### src/rtl/wb_pkg.sv
// Shared constants, state encoding and payload type for the write-back sequencer.
package wb_pkg;

    localparam int unsigned XLEN  = 32;
    localparam int unsigned CNT_W = 8;

    // RV32 major opcodes that produce a register result
    localparam logic [6:0] OPC_LUI    = 7'b0110111;
    localparam logic [6:0] OPC_AUIPC  = 7'b0010111;
    localparam logic [6:0] OPC_JAL    = 7'b1101111;
    localparam logic [6:0] OPC_JALR   = 7'b1100111;
    localparam logic [6:0] OPC_LOAD   = 7'b0000011;
    localparam logic [6:0] OPC_OP     = 7'b0110011;
    localparam logic [6:0] OPC_OP_IMM = 7'b0010011;

    // Load width/sign encodings in funct3
    localparam logic [2:0] F3_LB  = 3'b000;
    localparam logic [2:0] F3_LH  = 3'b001;
    localparam logic [2:0] F3_LW  = 3'b010;
    localparam logic [2:0] F3_LBU = 3'b100;
    localparam logic [2:0] F3_LHU = 3'b101;

    typedef enum logic [1:0] {
        IDLE    = 2'd0,
        WRITE   = 2'd1,
        RELEASE = 2'd2
    } wb_state_e;

    // Instruction and write data held stable for the register file
    typedef struct packed {
        logic [XLEN-1:0] inst;
        logic [XLEN-1:0] data;
    } wb_payload_t;

endpackage

### src/rtl/wb_load_align.sv
// Combinational load-data alignment: picks byte/halfword at the offset and extends it.
module wb_load_align
    import wb_pkg::*;
(
    input  logic [2:0]      funct3,
    input  logic [1:0]      offset,
    input  logic [XLEN-1:0] word,
    output logic [XLEN-1:0] result
);

    logic [7:0]  byte_sel;
    logic [15:0] half_sel;

    // Lane select then sign/zero extension by funct3
    always_comb begin
        byte_sel = word[7:0];
        case (offset)
            2'd0:    byte_sel = word[7:0];
            2'd1:    byte_sel = word[15:8];
            2'd2:    byte_sel = word[23:16];
            default: byte_sel = word[31:24];
        endcase
        half_sel = offset[1] ? word[31:16] : word[15:0];

        result = word;
        case (funct3)
            F3_LB:   result = {{24{byte_sel[7]}}, byte_sel};
            F3_LBU:  result = {24'h0, byte_sel};
            F3_LH:   result = {{16{half_sel[15]}}, half_sel};
            F3_LHU:  result = {16'h0, half_sel};
            F3_LW:   result = word;
            default: result = word;
        endcase
    end

endmodule

### src/rtl/wb_sequencer.sv
// Write-back sequencer: selects result source, runs the wb/regwr -> wb_comp
// four-phase handshake with the register file, pulses done on retire.
// Define WB_LOAD_EXT_EN to enable sub-word load alignment and extension.
module wb_sequencer
    import wb_pkg::*;
#(
    parameter int unsigned TIMEOUT_CYC = 8
)
(
    input  logic        clk,
    input  logic        rst,
    input  logic        in_valid,
    output logic        in_ready,
    input  logic [31:0] in_inst,
    input  logic [31:0] in_alu,
    input  logic [31:0] in_load,
    input  logic [31:0] in_pc,
    output logic        wb,
    output logic        regwr,
    output logic [31:0] inst,
    output logic [31:0] wrdata,
    input  logic        wb_comp,
    output logic        done,
    output logic        err
);

    localparam logic [CNT_W-1:0] CNT_LAST = CNT_W'(TIMEOUT_CYC - 1);

    wb_state_e        state, state_nxt;
    logic [CNT_W-1:0] cnt, cnt_nxt;
    logic             done_nxt, err_nxt;
    logic             wb_q, done_q, err_q;
    wb_payload_t      pay_q;
    logic [31:0]      load_data;
    logic [31:0]      src_data;
    logic             has_wr;
    logic             accept;

`ifdef WB_LOAD_EXT_EN
    wb_load_align u_align (
        .funct3 (in_inst[14:12]),
        .offset (in_alu[1:0]),
        .word   (in_load),
        .result (load_data)
    );
`else
    assign load_data = in_load;
`endif

    // Ready depends on state only; held low while reset is asserted
    assign in_ready = rst && (state == IDLE);
    assign accept   = in_valid && in_ready;

    // Result source select by opcode; rd==x0 suppresses the write
    always_comb begin
        src_data = in_alu;
        has_wr   = 1'b0;
        case (in_inst[6:0])
            OPC_LUI: begin
                src_data = {in_inst[31:12], 12'h000};
                has_wr   = 1'b1;
            end
            OPC_JAL, OPC_JALR: begin
                src_data = in_pc + 32'd4;
                has_wr   = 1'b1;
            end
            OPC_LOAD: begin
                src_data = load_data;
                has_wr   = 1'b1;
            end
            OPC_OP, OPC_OP_IMM, OPC_AUIPC: begin
                src_data = in_alu;
                has_wr   = 1'b1;
            end
            default: has_wr = 1'b0;
        endcase
        if (in_inst[11:7] == 5'd0) begin
            has_wr = 1'b0;
        end
    end

    // Next-state, phase timeout and retire/error decisions
    always_comb begin
        state_nxt = state;
        cnt_nxt   = cnt;
        done_nxt  = 1'b0;
        err_nxt   = err_q;
        case (state)
            IDLE: begin
                cnt_nxt = '0;
                if (accept) begin
                    if (has_wr) begin
                        state_nxt = WRITE;
                    end else begin
                        done_nxt = 1'b1;
                    end
                end
            end
            WRITE: begin
                if (wb_comp) begin
                    state_nxt = RELEASE;
                    cnt_nxt   = '0;
                end else if (cnt == CNT_LAST) begin
                    state_nxt = IDLE;
                    cnt_nxt   = '0;
                    err_nxt   = 1'b1;
                end else begin
                    cnt_nxt = cnt + CNT_W'(1);
                end
            end
            RELEASE: begin
                if (!wb_comp) begin
                    state_nxt = IDLE;
                    cnt_nxt   = '0;
                    done_nxt  = 1'b1;
                end else if (cnt == CNT_LAST) begin
                    state_nxt = IDLE;
                    cnt_nxt   = '0;
                    err_nxt   = 1'b1;
                end else begin
                    cnt_nxt = cnt + CNT_W'(1);
                end
            end
            default: begin
                state_nxt = IDLE;
                cnt_nxt   = '0;
            end
        endcase
    end

    // State, counter and registered outputs
    always_ff @(posedge clk or negedge rst) begin
        if (!rst) begin
            state  <= IDLE;
            cnt    <= '0;
            wb_q   <= 1'b0;
            done_q <= 1'b0;
            err_q  <= 1'b0;
        end else begin
            state  <= state_nxt;
            cnt    <= cnt_nxt;
            wb_q   <= (state_nxt == WRITE);
            done_q <= done_nxt;
            err_q  <= err_nxt;
        end
    end

    // Payload captured on every accept, held until the next one
    always_ff @(posedge clk or negedge rst) begin
        if (!rst) begin
            pay_q <= '0;
        end else if (accept) begin
            pay_q.inst <= in_inst;
            pay_q.data <= src_data;
        end
    end

    assign wb     = wb_q;
    assign regwr  = wb_q;
    assign done   = done_q;
    assign err    = err_q;
    assign inst   = pay_q.inst;
    assign wrdata = pay_q.data;

endmodule

### config.mk
export PLATFORM = asap7
export DESIGN_NAME = wb_sequencer
export DESIGN_NICKNAME = d
export VERILOG_FILES = /design/src/rtl/wb_pkg.sv /design/src/rtl/wb_load_align.sv /design/src/rtl/wb_sequencer.sv
export SDC_FILE = /design/constraint.sdc
export NUM_CORES = 1
export LEC_CHECK = 0
export BUFFER_PORTS_ARGS = -buffer_cell BUFx3_ASAP7_75t_R
export CAP_MARGIN = 10
export CORE_AREA = 2 2 20.2 11.4
export CORNER = TC
export DETAILED_ROUTE_END_ITERATION = 10
export DIE_AREA = 0 0 22.2 13.4
export PLACE_DENSITY = 0.72
export SLEW_MARGIN = 10
export SYNTH_ARGS = -nofsm -noshare
export SYNTH_HDL_FRONTEND = slang
export SYNTH_SLANG_ARGS = --single-unit
### constraint.sdc
# times in ps, capacitances in fF
create_clock -name clk -period 590 [get_ports clk]
set_clock_uncertainty 15 [all_clocks]
set_input_delay 29.5 -clock clk [delete_from_list [all_inputs] [get_ports clk]]
set_output_delay 29.5 -clock clk [all_outputs]
set_load 2 [all_outputs]
==> flow_summary.yaml, run 1 <==
synthesis:
  synth_top_area_share_pct: 39.1
  ys_seq_elements: 76
  yosys_warnings: 1
  synth.avg_cell_area_sq_um: 0.137
  synth.most_common_cell: "INVx1"
  syn_area_sq_um: 73.6
  synth_area_leaders: "DFFASRHQNx1, AO21x1, AND3x1"
  ys.flop_type: "DFFASRHQNx1"
  async_reset_ff_share_pct: 100
  yosysTopAreaCell: "DFFASRHQNx1"
  ys_seq_area_share_pct: 39.1
  synth_cell_type_count: 44
  synth_common_cells: "INVx1, DFFASRHQNx1, AO21x1, AND3x1, OA21x2"
  syn_inst: 536
drt:
  drtIter0Drc: 276
  dr.pass1.iters: 5
  wl_per_cell_um: 2.54
  wl_m4_um: 493
  drc: 0
  wl_m3_um: 981
  m2Wirelength_um: 878
  viasPerCell: 7.31
  vias: 7231
  wl_um: 2520
  ant_nets: 0
place:
  hpwl_um: 1920
  dp.cells: 850
  gp_congestion: 0.610
  portBuffers: 200
power:
  pwr-share-clk_pct: 25.5
  combPwrFrac_pct: 38.2
  p_per_area_mw_per_mm2: 3990
  sw_frac_of_total_pct: 34.3
  pwr-share-seq_pct: 36.3
  worst_ir_drop_vdd_mv: 1.12
  switchingPower_uw: 144
  internal_power_uw: 275
  total_power_uw: 419
  leakage_uw: 0.0797
clock_tree:
  ctsHoldBuffers: 119
  cts_buffers: 9
  clkSlewWorstSetupHoldPaths_ps: 27
  cts.path.max_buffers: 2
  cts_setup_buffers: 0
  cts_resized: 0
  clockRootBuffer: "BUFx4"
  clkSinkCount: 76
  cts_tree: "done"
  clk_latency_ps: 66
  htree_levels: 3
worst_setup_path:
  setup.worst_path.class: "input pin to flop"
  regToRegStartpoint: "regwr"
  cp-end-kind: "flop"
  worstRegToRegCells: 5
  arrival_ps: 441
  worstPathRequired_ps: 635
  crit_path_start: "in_inst[2]"
  r2r_setup_slack_ps: 247
  cp-start-kind: "input pin"
  crit_fanout: 34
  worstReg2RegEnd: "wrdata[7]"
  critPathCapture: "wrdata[6]"
grt:
  grt_pass1_wl_um: 3720
  first_global_vias: 6498
  overflow: 0
  grt_max_degree: 60
  grt_use_total_pct: 10.0
sta:
  worst_pin_slew_ps: 214
  hold_slack_ps: 1.70
  final_hold_viol_count: 0
  tns_ps: 0
  relSlewSlack_pct: 33.3
  rsz0062_at_grt: "false"
  min_period_ps: 396
  period_share_pct: 67.2
  final_max_slew_viol_count: 0
  fmax_ghz: 2.52
  final-setup-viol-count: 0
floorplanning:
  initial_core_util_pct: 44.2
  die_area_sq_um: 297
  coreArea_sq_um: 167
  die_x_um: 22.2
  ios: 201
  die_h_um: 13.4
  rows: 34
finish:
  fillers: 878
  drive_above_1_share_pct: 48.9
  diodes: 0
  final_nets: 1048
  area.sequential_sq_um: 28.8
  area_delta_synth_final_pct: 42.4
  final_cell_count_no_fill: 989
  multi_input_area_sq_um: 38.3
status:
  status: "finished clean"
run:
  drv_cap: 0
worst_hold_path:
  min-delay-path-class: "input pin to flop"
[per-layer routing]
| layer | track usage (%) | share of wire [%] | vias to the layer above |
|---|---|---|---|
| M1 | - | - | 2602 |
| M2 | 23.1 | 35 | 3755 |
| M3 | 16.4 | 39 | 736 |
| M4 | 6.38 | 20 | 138 |
| M5 | 3.82 | 6.4 | 0 |
| M6 | 0 | 0 | 0 |
| M7 | 0 | 0 | - |
[worst min path at each step]
stage / startpoint / slack [ps] / depth (start not counted) / end
2_1_floorplan: rst / -7 / 0 / cnt[0]
3_3_place_gp: rst / 21 / 1 / inst[30]
3_5_place_dp: rst / 20 / 1 / inst[31]
4_1_cts: in_alu[30] / 0.05 / 3 / wrdata[30]
5_1_grt: in_inst[0] / 0.3 / 4 / inst[0]
6_report: in_alu[30] / 2 / 3 / wrdata[30]
[state kept, by name (all words and copies together), names as in the netlist]
signal,cells
err,1
regwr,1
inst,32
wrdata,32
cnt,8
state,1
done,1
[cells by family (layout without fill, tap and decap cells)]
group / Yosys count / in the layout / share of synthesized area [%]
AO/OA/AOI/OAI: 158 / 158 / 24.7
XOR/XNOR: 21 / 21 / 4.61
buffers and inverters: 116 / 426 / 8.79
flip-flops: 76 / 76 / 39.1
other: 1 / 76 / 0.0594
AND/OR/NAND/NOR: 164 / 164 / 22.7
[metrics by stage]
step           utilization [%]  instance area (sq um)  setup WS (ps)
2_1_floorplan                -                   76.9            307
3_3_place_gp              56.4                   93.9            173
3_5_place_dp              56.4                   93.9            167
4_1_cts                   62.8                    105            203
5_1_grt                   63.0                    105            181
6_report                  63.0                    105            194
[layout make-up]
| cell class | count | area share, % |
|---|---|---|
| Clock inverter | 5 | 0.709 |
| Inverter | 83 | 3.46 |
| Multi-Input combinational cell | 343 | 36.5 |
| Clock buffer | 11 | 1.21 |
| Sequential cell | 76 | 27.5 |
| Timing Repair Buffer | 327 | 25.6 |
| Tap cell | 68 | 1.89 |
| Tie cell | 76 | 3.17 |
[cells in the final DEF (no fill, tap or decap), drive strengths merged, types with 19 or more instances in the layout]
cell type  count
AND3          57
AND4          19
AO21          56
AO221         23
BUF          338
DFFASRHQN     76
INV           87
OA21          31
OR3           19
TIEHI         76
[power groups by stage]
stage / clock (uW) / sequential [uW] / combinational, uW
2_1_floorplan: 0 / 155 / 77.4
3_3_place_gp: 0 / 156 / 144
3_5_place_dp: 0 / 156 / 145
4_1_cts: 108 / 152 / 159
5_1_grt: 112 / 153 / 167
6_report: 107 / 152 / 160
[critical path, stage by stage]
cell     delay (ps)
BUFx2            16
BUFx3            23
NOR3x1           43
AND3x1          106
NOR3x2          106
AO222x2          65
BUFx2            20
OA21x2           22
Note: power is estimated with default switching activity, not from simulation.
==> run 2: changes to the inputs <==
==> constraint.sdc (replaced) <==
# times in ps, capacitances in fF
create_clock -name clk -period 415 [get_ports clk]
set_clock_uncertainty 15 [all_clocks]
set_input_delay 20.75 -clock clk [delete_from_list [all_inputs] [get_ports clk]]
set_output_delay 20.75 -clock clk [all_outputs]
set_load 2 [all_outputs]
==> flow_summary.yaml, run 2 (synthesized netlist as in run 1, its figures left out) <==
status:
  status: "finished clean"
worst_hold_path:
  min-delay-path-class: "input pin to flop"
drt:
  ant_nets: 0
  drtIter0Drc: 257
  dr.pass1.iters: 4
  wl_um: 2560
  viasPerCell: 7.32
  wl_m4_um: 445
  m2Wirelength_um: 922
  drc: 0
  wl_m3_um: 1020
  vias: 7594
  wl_per_cell_um: 2.47
floorplanning:
  die_area_sq_um: 297
  coreArea_sq_um: 167
  initial_core_util_pct: 44.2
  ios: 201
  die_x_um: 22.2
  rows: 34
  die_h_um: 13.4
finish:
  final_nets: 1096
  area_delta_synth_final_pct: 47.8
  drive_above_1_share_pct: 51.4
  layout_commonest_cell: "BUFx3"
  post-route-util_pct: 65.3
  layout_common_cells: "BUFx3, BUFx2, INVx1"
  diodes: 0
sta:
  setup_slack_ps: 75.8
  final_max_slew_viol_count: 0
  tns_ps: 0
  relSlewSlack_pct: 37.3
  fmax_ghz: 2.95
  final_hold_viol_count: 0
  rsz0062_at_grt: "false"
  min_period_ps: 339
  final-setup-viol-count: 0
  period_share_pct: 81.7
  worst_pin_slew_ps: 201
  hold_slack_ps: 2.18
clock_tree:
  clkSinkCount: 76
  cts.path.max_buffers: 2
  htree_levels: 3
  clkSlewWorstSetupHoldPaths_ps: 32
  cts_tree: "done"
  clockRootBuffer: "BUFx4"
  cts_buffers: 9
  clk_latency_ps: 66
  cts_setup_buffers: 0
  cts_resized: 0
worst_setup_path:
  arrival_ps: 387
  worstPathRequired_ps: 462
  crit_path_max_incr_delay_ps: 77
  cp-start-kind: "flop"
  crit_fanout: 48
  setup.worst_path.class: "flop to flop"
  cp-end-kind: "flop"
  cpMostUsedCell: "BUFx2"
  slowest_stage: "DFFASRHQNx1"
  cp_cell_sequence: "AND3x1 > NAND2x1 > BUFx6f > AO221x1 > AO21x1 > BUFx2 > AO22x1 > BUFx2"
  cp_top_family: "compound AO/OA/AOI/OAI gates"
  cp_num_buf_inv: 3
place:
  hpwl_um: 1920
  post-place-ws_ps: 90.1
  portBuffers: 200
  gp_congestion: 0.606
run:
  drv_cap: 0
grt:
  first_global_vias: 6904
  overflow: 0
  grt_max_degree: 60
  grt_use_total_pct: 10.2
  grt_pass1_wl_um: 3840
power:
  leakage_uw: 0.0842
  p_per_area_mw_per_mm2: 5650
  worst_ir_drop_vdd_mv: 1.96
-- run 2: cell count changes in the layout (fill, tap and decap cells not counted), sizes merged --
cell / before / now
BUF: 338 / 386
INV: 87 / 86
CKINVDC: 1 / 2
-- run 2: stage by stage --
stage | instances | area (sq um) | power, uW
finish | 1037 | 109 | 614
global route | 1037 | 109 | 634
CTS | 1029 | 108 | 613
detailed placement | 851 | 94.1 | 427
global placement | 851 | 94.1 | 426
floorplan | 611 | 76.9 | 331
-- run 2: repair_timing --
action                                  CTS  global route
endpoints found under the hold margin    88             8
endpoints found under the setup margin    0             0
hold buffers                            162             8
-- run 2: final cells by class --
type / instances / area [sq um]
Timing Repair Buffer: 375 / 30.4
Tap cell: 68 / 1.98
Sequential cell: 76 / 28.8
Tie cell: 76 / 3.32
Fill cell: 862 / 57.8
Clock buffer: 11 / 1.33
Inverter: 83 / 3.63
Multi-Input combinational cell: 343 / 38.3
Clock inverter: 5 / 0.991
-- run 2: path summary, 6_finish.rpt --
path / start / to / slack, ps / cells past startpoint
min in group asynchronous: rst / inst[31] / 14 / 5
worst min-delay path: in_inst[20] / inst[20] / 2 / 5
max in group asynchronous: rst / wrdata[9] / 299 / 5
worst max-delay path: regwr / wrdata[23] / 76 / 8
worst min register to register: err / err / 40 / 1
worst max register to register: regwr / wrdata[23] / 76 / 8
-- run 2: power breakdown --
group / internal (uW) / switching, uW
clock: 68.0 / 93.8
sequential: 207 / 8.74
combinational: 127 / 109
total: 402 / 212
-- run 2: layer usage --
layer / vias up / global-route usage [%] / part of all wire (%)
M7: - / 0 / 0
M6: 0 / 0 / 0
M5: 0 / 3.84 / 6.5
M4: 141 / 5.22 / 17
M3: 740 / 17.1 / 40
M2: 4016 / 24.3 / 36
M1: 2697 / - / -
-- run 2: worst register-to-register path, stage delays in order, from the launching register on --
cell and delay (ps):
DFFASRHQNx1 77, AND3x1 41, NAND2x1 17, BUFx6f 34, AO221x1 65, AO21x1 23, BUFx2 19, AO22x1 25
BUFx2 19
==> run 3: changes to the inputs <==
--- a/config.mk
+++ b/config.mk
@@ -11,7 +11,7 @@
 export CORNER = TC
 export DETAILED_ROUTE_END_ITERATION = 10
 export DIE_AREA = 0 0 22.2 13.4
-export PLACE_DENSITY = 0.72
+export PLACE_DENSITY = 0.74
 export SLEW_MARGIN = 10
 export SYNTH_ARGS = -nofsm -noshare
 export SYNTH_HDL_FRONTEND = slang
==> constraint.sdc (replaced) <==
# times in ps, capacitances in fF
create_clock -name clk -period 310 [get_ports clk]
set_clock_uncertainty 15 [all_clocks]
set_input_delay 15.5 -clock clk [delete_from_list [all_inputs] [get_ports clk]]
set_output_delay 15.5 -clock clk [all_outputs]
set_load 2 [all_outputs]
==> flow_summary.yaml, run 3 (synthesized netlist as in run 1, its figures left out) <==
worst_setup_path:
  setup.worst_path.class: "flop to flop"
  worstRegToRegCells: 7
  r2r_setup_slack_ps: 10
  cp-start-kind: "flop"
  crit_fanout: 37
  cp-end-kind: "flop"
  arrival_ps: 333
  worstPathRequired_ps: 343
floorplanning:
  initial_core_util_pct: 44.2
  die_x_um: 22.2
  rows: 34
  coreArea_sq_um: 167
  ios: 201
  die_area_sq_um: 297
  die_h_um: 13.4
power:
  p_per_area_mw_per_mm2: 7340
  leakage_uw: 0.0881
  worst_ir_drop_vdd_mv: 2.95
place:
  hpwl_um: 1970
  dpl_cell_area_sq_um: 94.8
  portBuffers: 200
  gp_congestion: 0.605
  post-place-ws_ps: 11.2
finish:
  fin_area_sq_um: 111
  drive_above_1_share_pct: 52.9
  diodes: 0
  layout_commonest_cell: "BUFx3"
  final_nets: 1126
  layout_common_cells: "BUFx3, BUFx2, INVx1"
  area_delta_synth_final_pct: 50.4
drt:
  wl_um: 2640
  drc: 0
  m2Wirelength_um: 857
  wl_per_cell_um: 2.47
  viasPerCell: 7.26
  drtIter0Drc: 264
  vias: 7748
  ant_nets: 0
  wl_m3_um: 1060
  wl_m4_um: 559
  dr.pass1.iters: 4
clock_tree:
  clk_latency_ps: 64
  clkSinkCount: 76
  htree_levels: 3
  cts_tree: "done"
  clockRootBuffer: "BUFx4"
  cts_buffers: 9
  clkSlewWorstSetupHoldPaths_ps: 28
  cts.path.max_buffers: 2
sta:
  setup_slack_ps: 10.4
  hold_slack_ps: -0.398
  worst_pin_slew_ps: 142
  final_hold_viol_count: 4
  period_share_pct: 96.6
  min_period_ps: 300
  tns_ps: 0
  rsz0062_at_grt: "false"
  final_max_slew_viol_count: 0
  fmax_ghz: 3.34
  final-setup-viol-count: 0
  relSlewSlack_pct: 55.6
grt:
  grt_util_m2_pct: 24.3
  grt_use_m3_pct: 17.8
  grt_use_total_pct: 10.5
  busiest_layer: "M2"
  grt_max_degree: 77
  first_global_vias: 7037
  grtUsagem4_pct: 6.29
  overflow: 0
  grt_pass1_wl_um: 3920
worst_hold_path:
  min-delay-path-class: "input pin to async pin"
status:
  status: "complete, but fails checks"
  violations: "hold timing"
run:
  drv_cap: 0
==> run 3: cell count changes in the layout (fill, tap and decap cells not counted) <==
| cell | before | now |
|---|---|---|
| BUFx3 | 203 | 210 |
| INVx8 | 1 | 0 |
| INVx4 | 1 | 3 |
| BUFx8 | 0 | 1 |
| BUFx10 | 2 | 1 |
| CKINVDCx5p33 | 2 | 0 |
| BUFx6f | 2 | 5 |
| BUFx2 | 170 | 191 |
==> run 3: path summary, 6_finish.rpt <==
kind | end | start
worst min-delay path | inst[2] | rst
max in group asynchronous | wrdata[8] | rst
min in group clk | wrdata[22] | in_load[22]
worst max register to register | wrdata[26] | state[1]
worst max-delay path | wrdata[26] | state[1]
worst min register to register | err | err
==> run 3: layout make-up <==
| cell class | count | area (sq um) |
|---|---|---|
| fill | 844 | 55.8 |
| multi-input combinational | 343 | 38.3 |
| timing repair buffer | 405 | 33.0 |
| sequential | 76 | 28.8 |
| inverter | 83 | 3.63 |
| tie | 76 | 3.32 |
| tap | 68 | 1.98 |
| clock buffer | 12 | 1.37 |
| clock inverter | 4 | 0.379 |
==> run 3: stage by stage <==
stage	utilization (%)	cells	hold WS, ps	total power (uW)
final	66.5	1067	-0.398	813
after global routing	66.5	1067	0.00629	839
after CTS	65.7	1051	-17.0	809
after detailed placement	56.9	858	24.2	575
after global placement	56.9	858	23.9	572
after floorplan	-	611	-20.7	443
==> run 3: power breakdown <==
group	internal (uW)	switching [uW]	total [uW]
registers	278	11.5	289
logic	176	149	325
clock network	86.5	111	198
total	540	272	813
==> run 3: per-layer routing <==
layer / part of all wire (%) / vias to the layer above
M1: - / 2758
M2: 33 / 3961
M3: 40 / 882
M4: 21 / 147
M5: 6.0 / 0
M6: 0 / 0
M7: 0 / -
==> run 3: critical path, stage by stage, from the launching register on <==
cell	delay, ps
DFFASRHQNx1	73
AND3x1	34
NAND2x1	26
BUFx6f	38
NOR2x1	22
AOI22x1	18
OA21x2	27
BUFx2	19
==> run 3: repair_timing <==
action / CTS / global route
hold buffers: 177 / 13
gates resized for setup: 2 / 2
setup endpoints to repair: 1 / 9
setup buffers: 0 / 3
endpoints found under the hold margin: 147 / 9
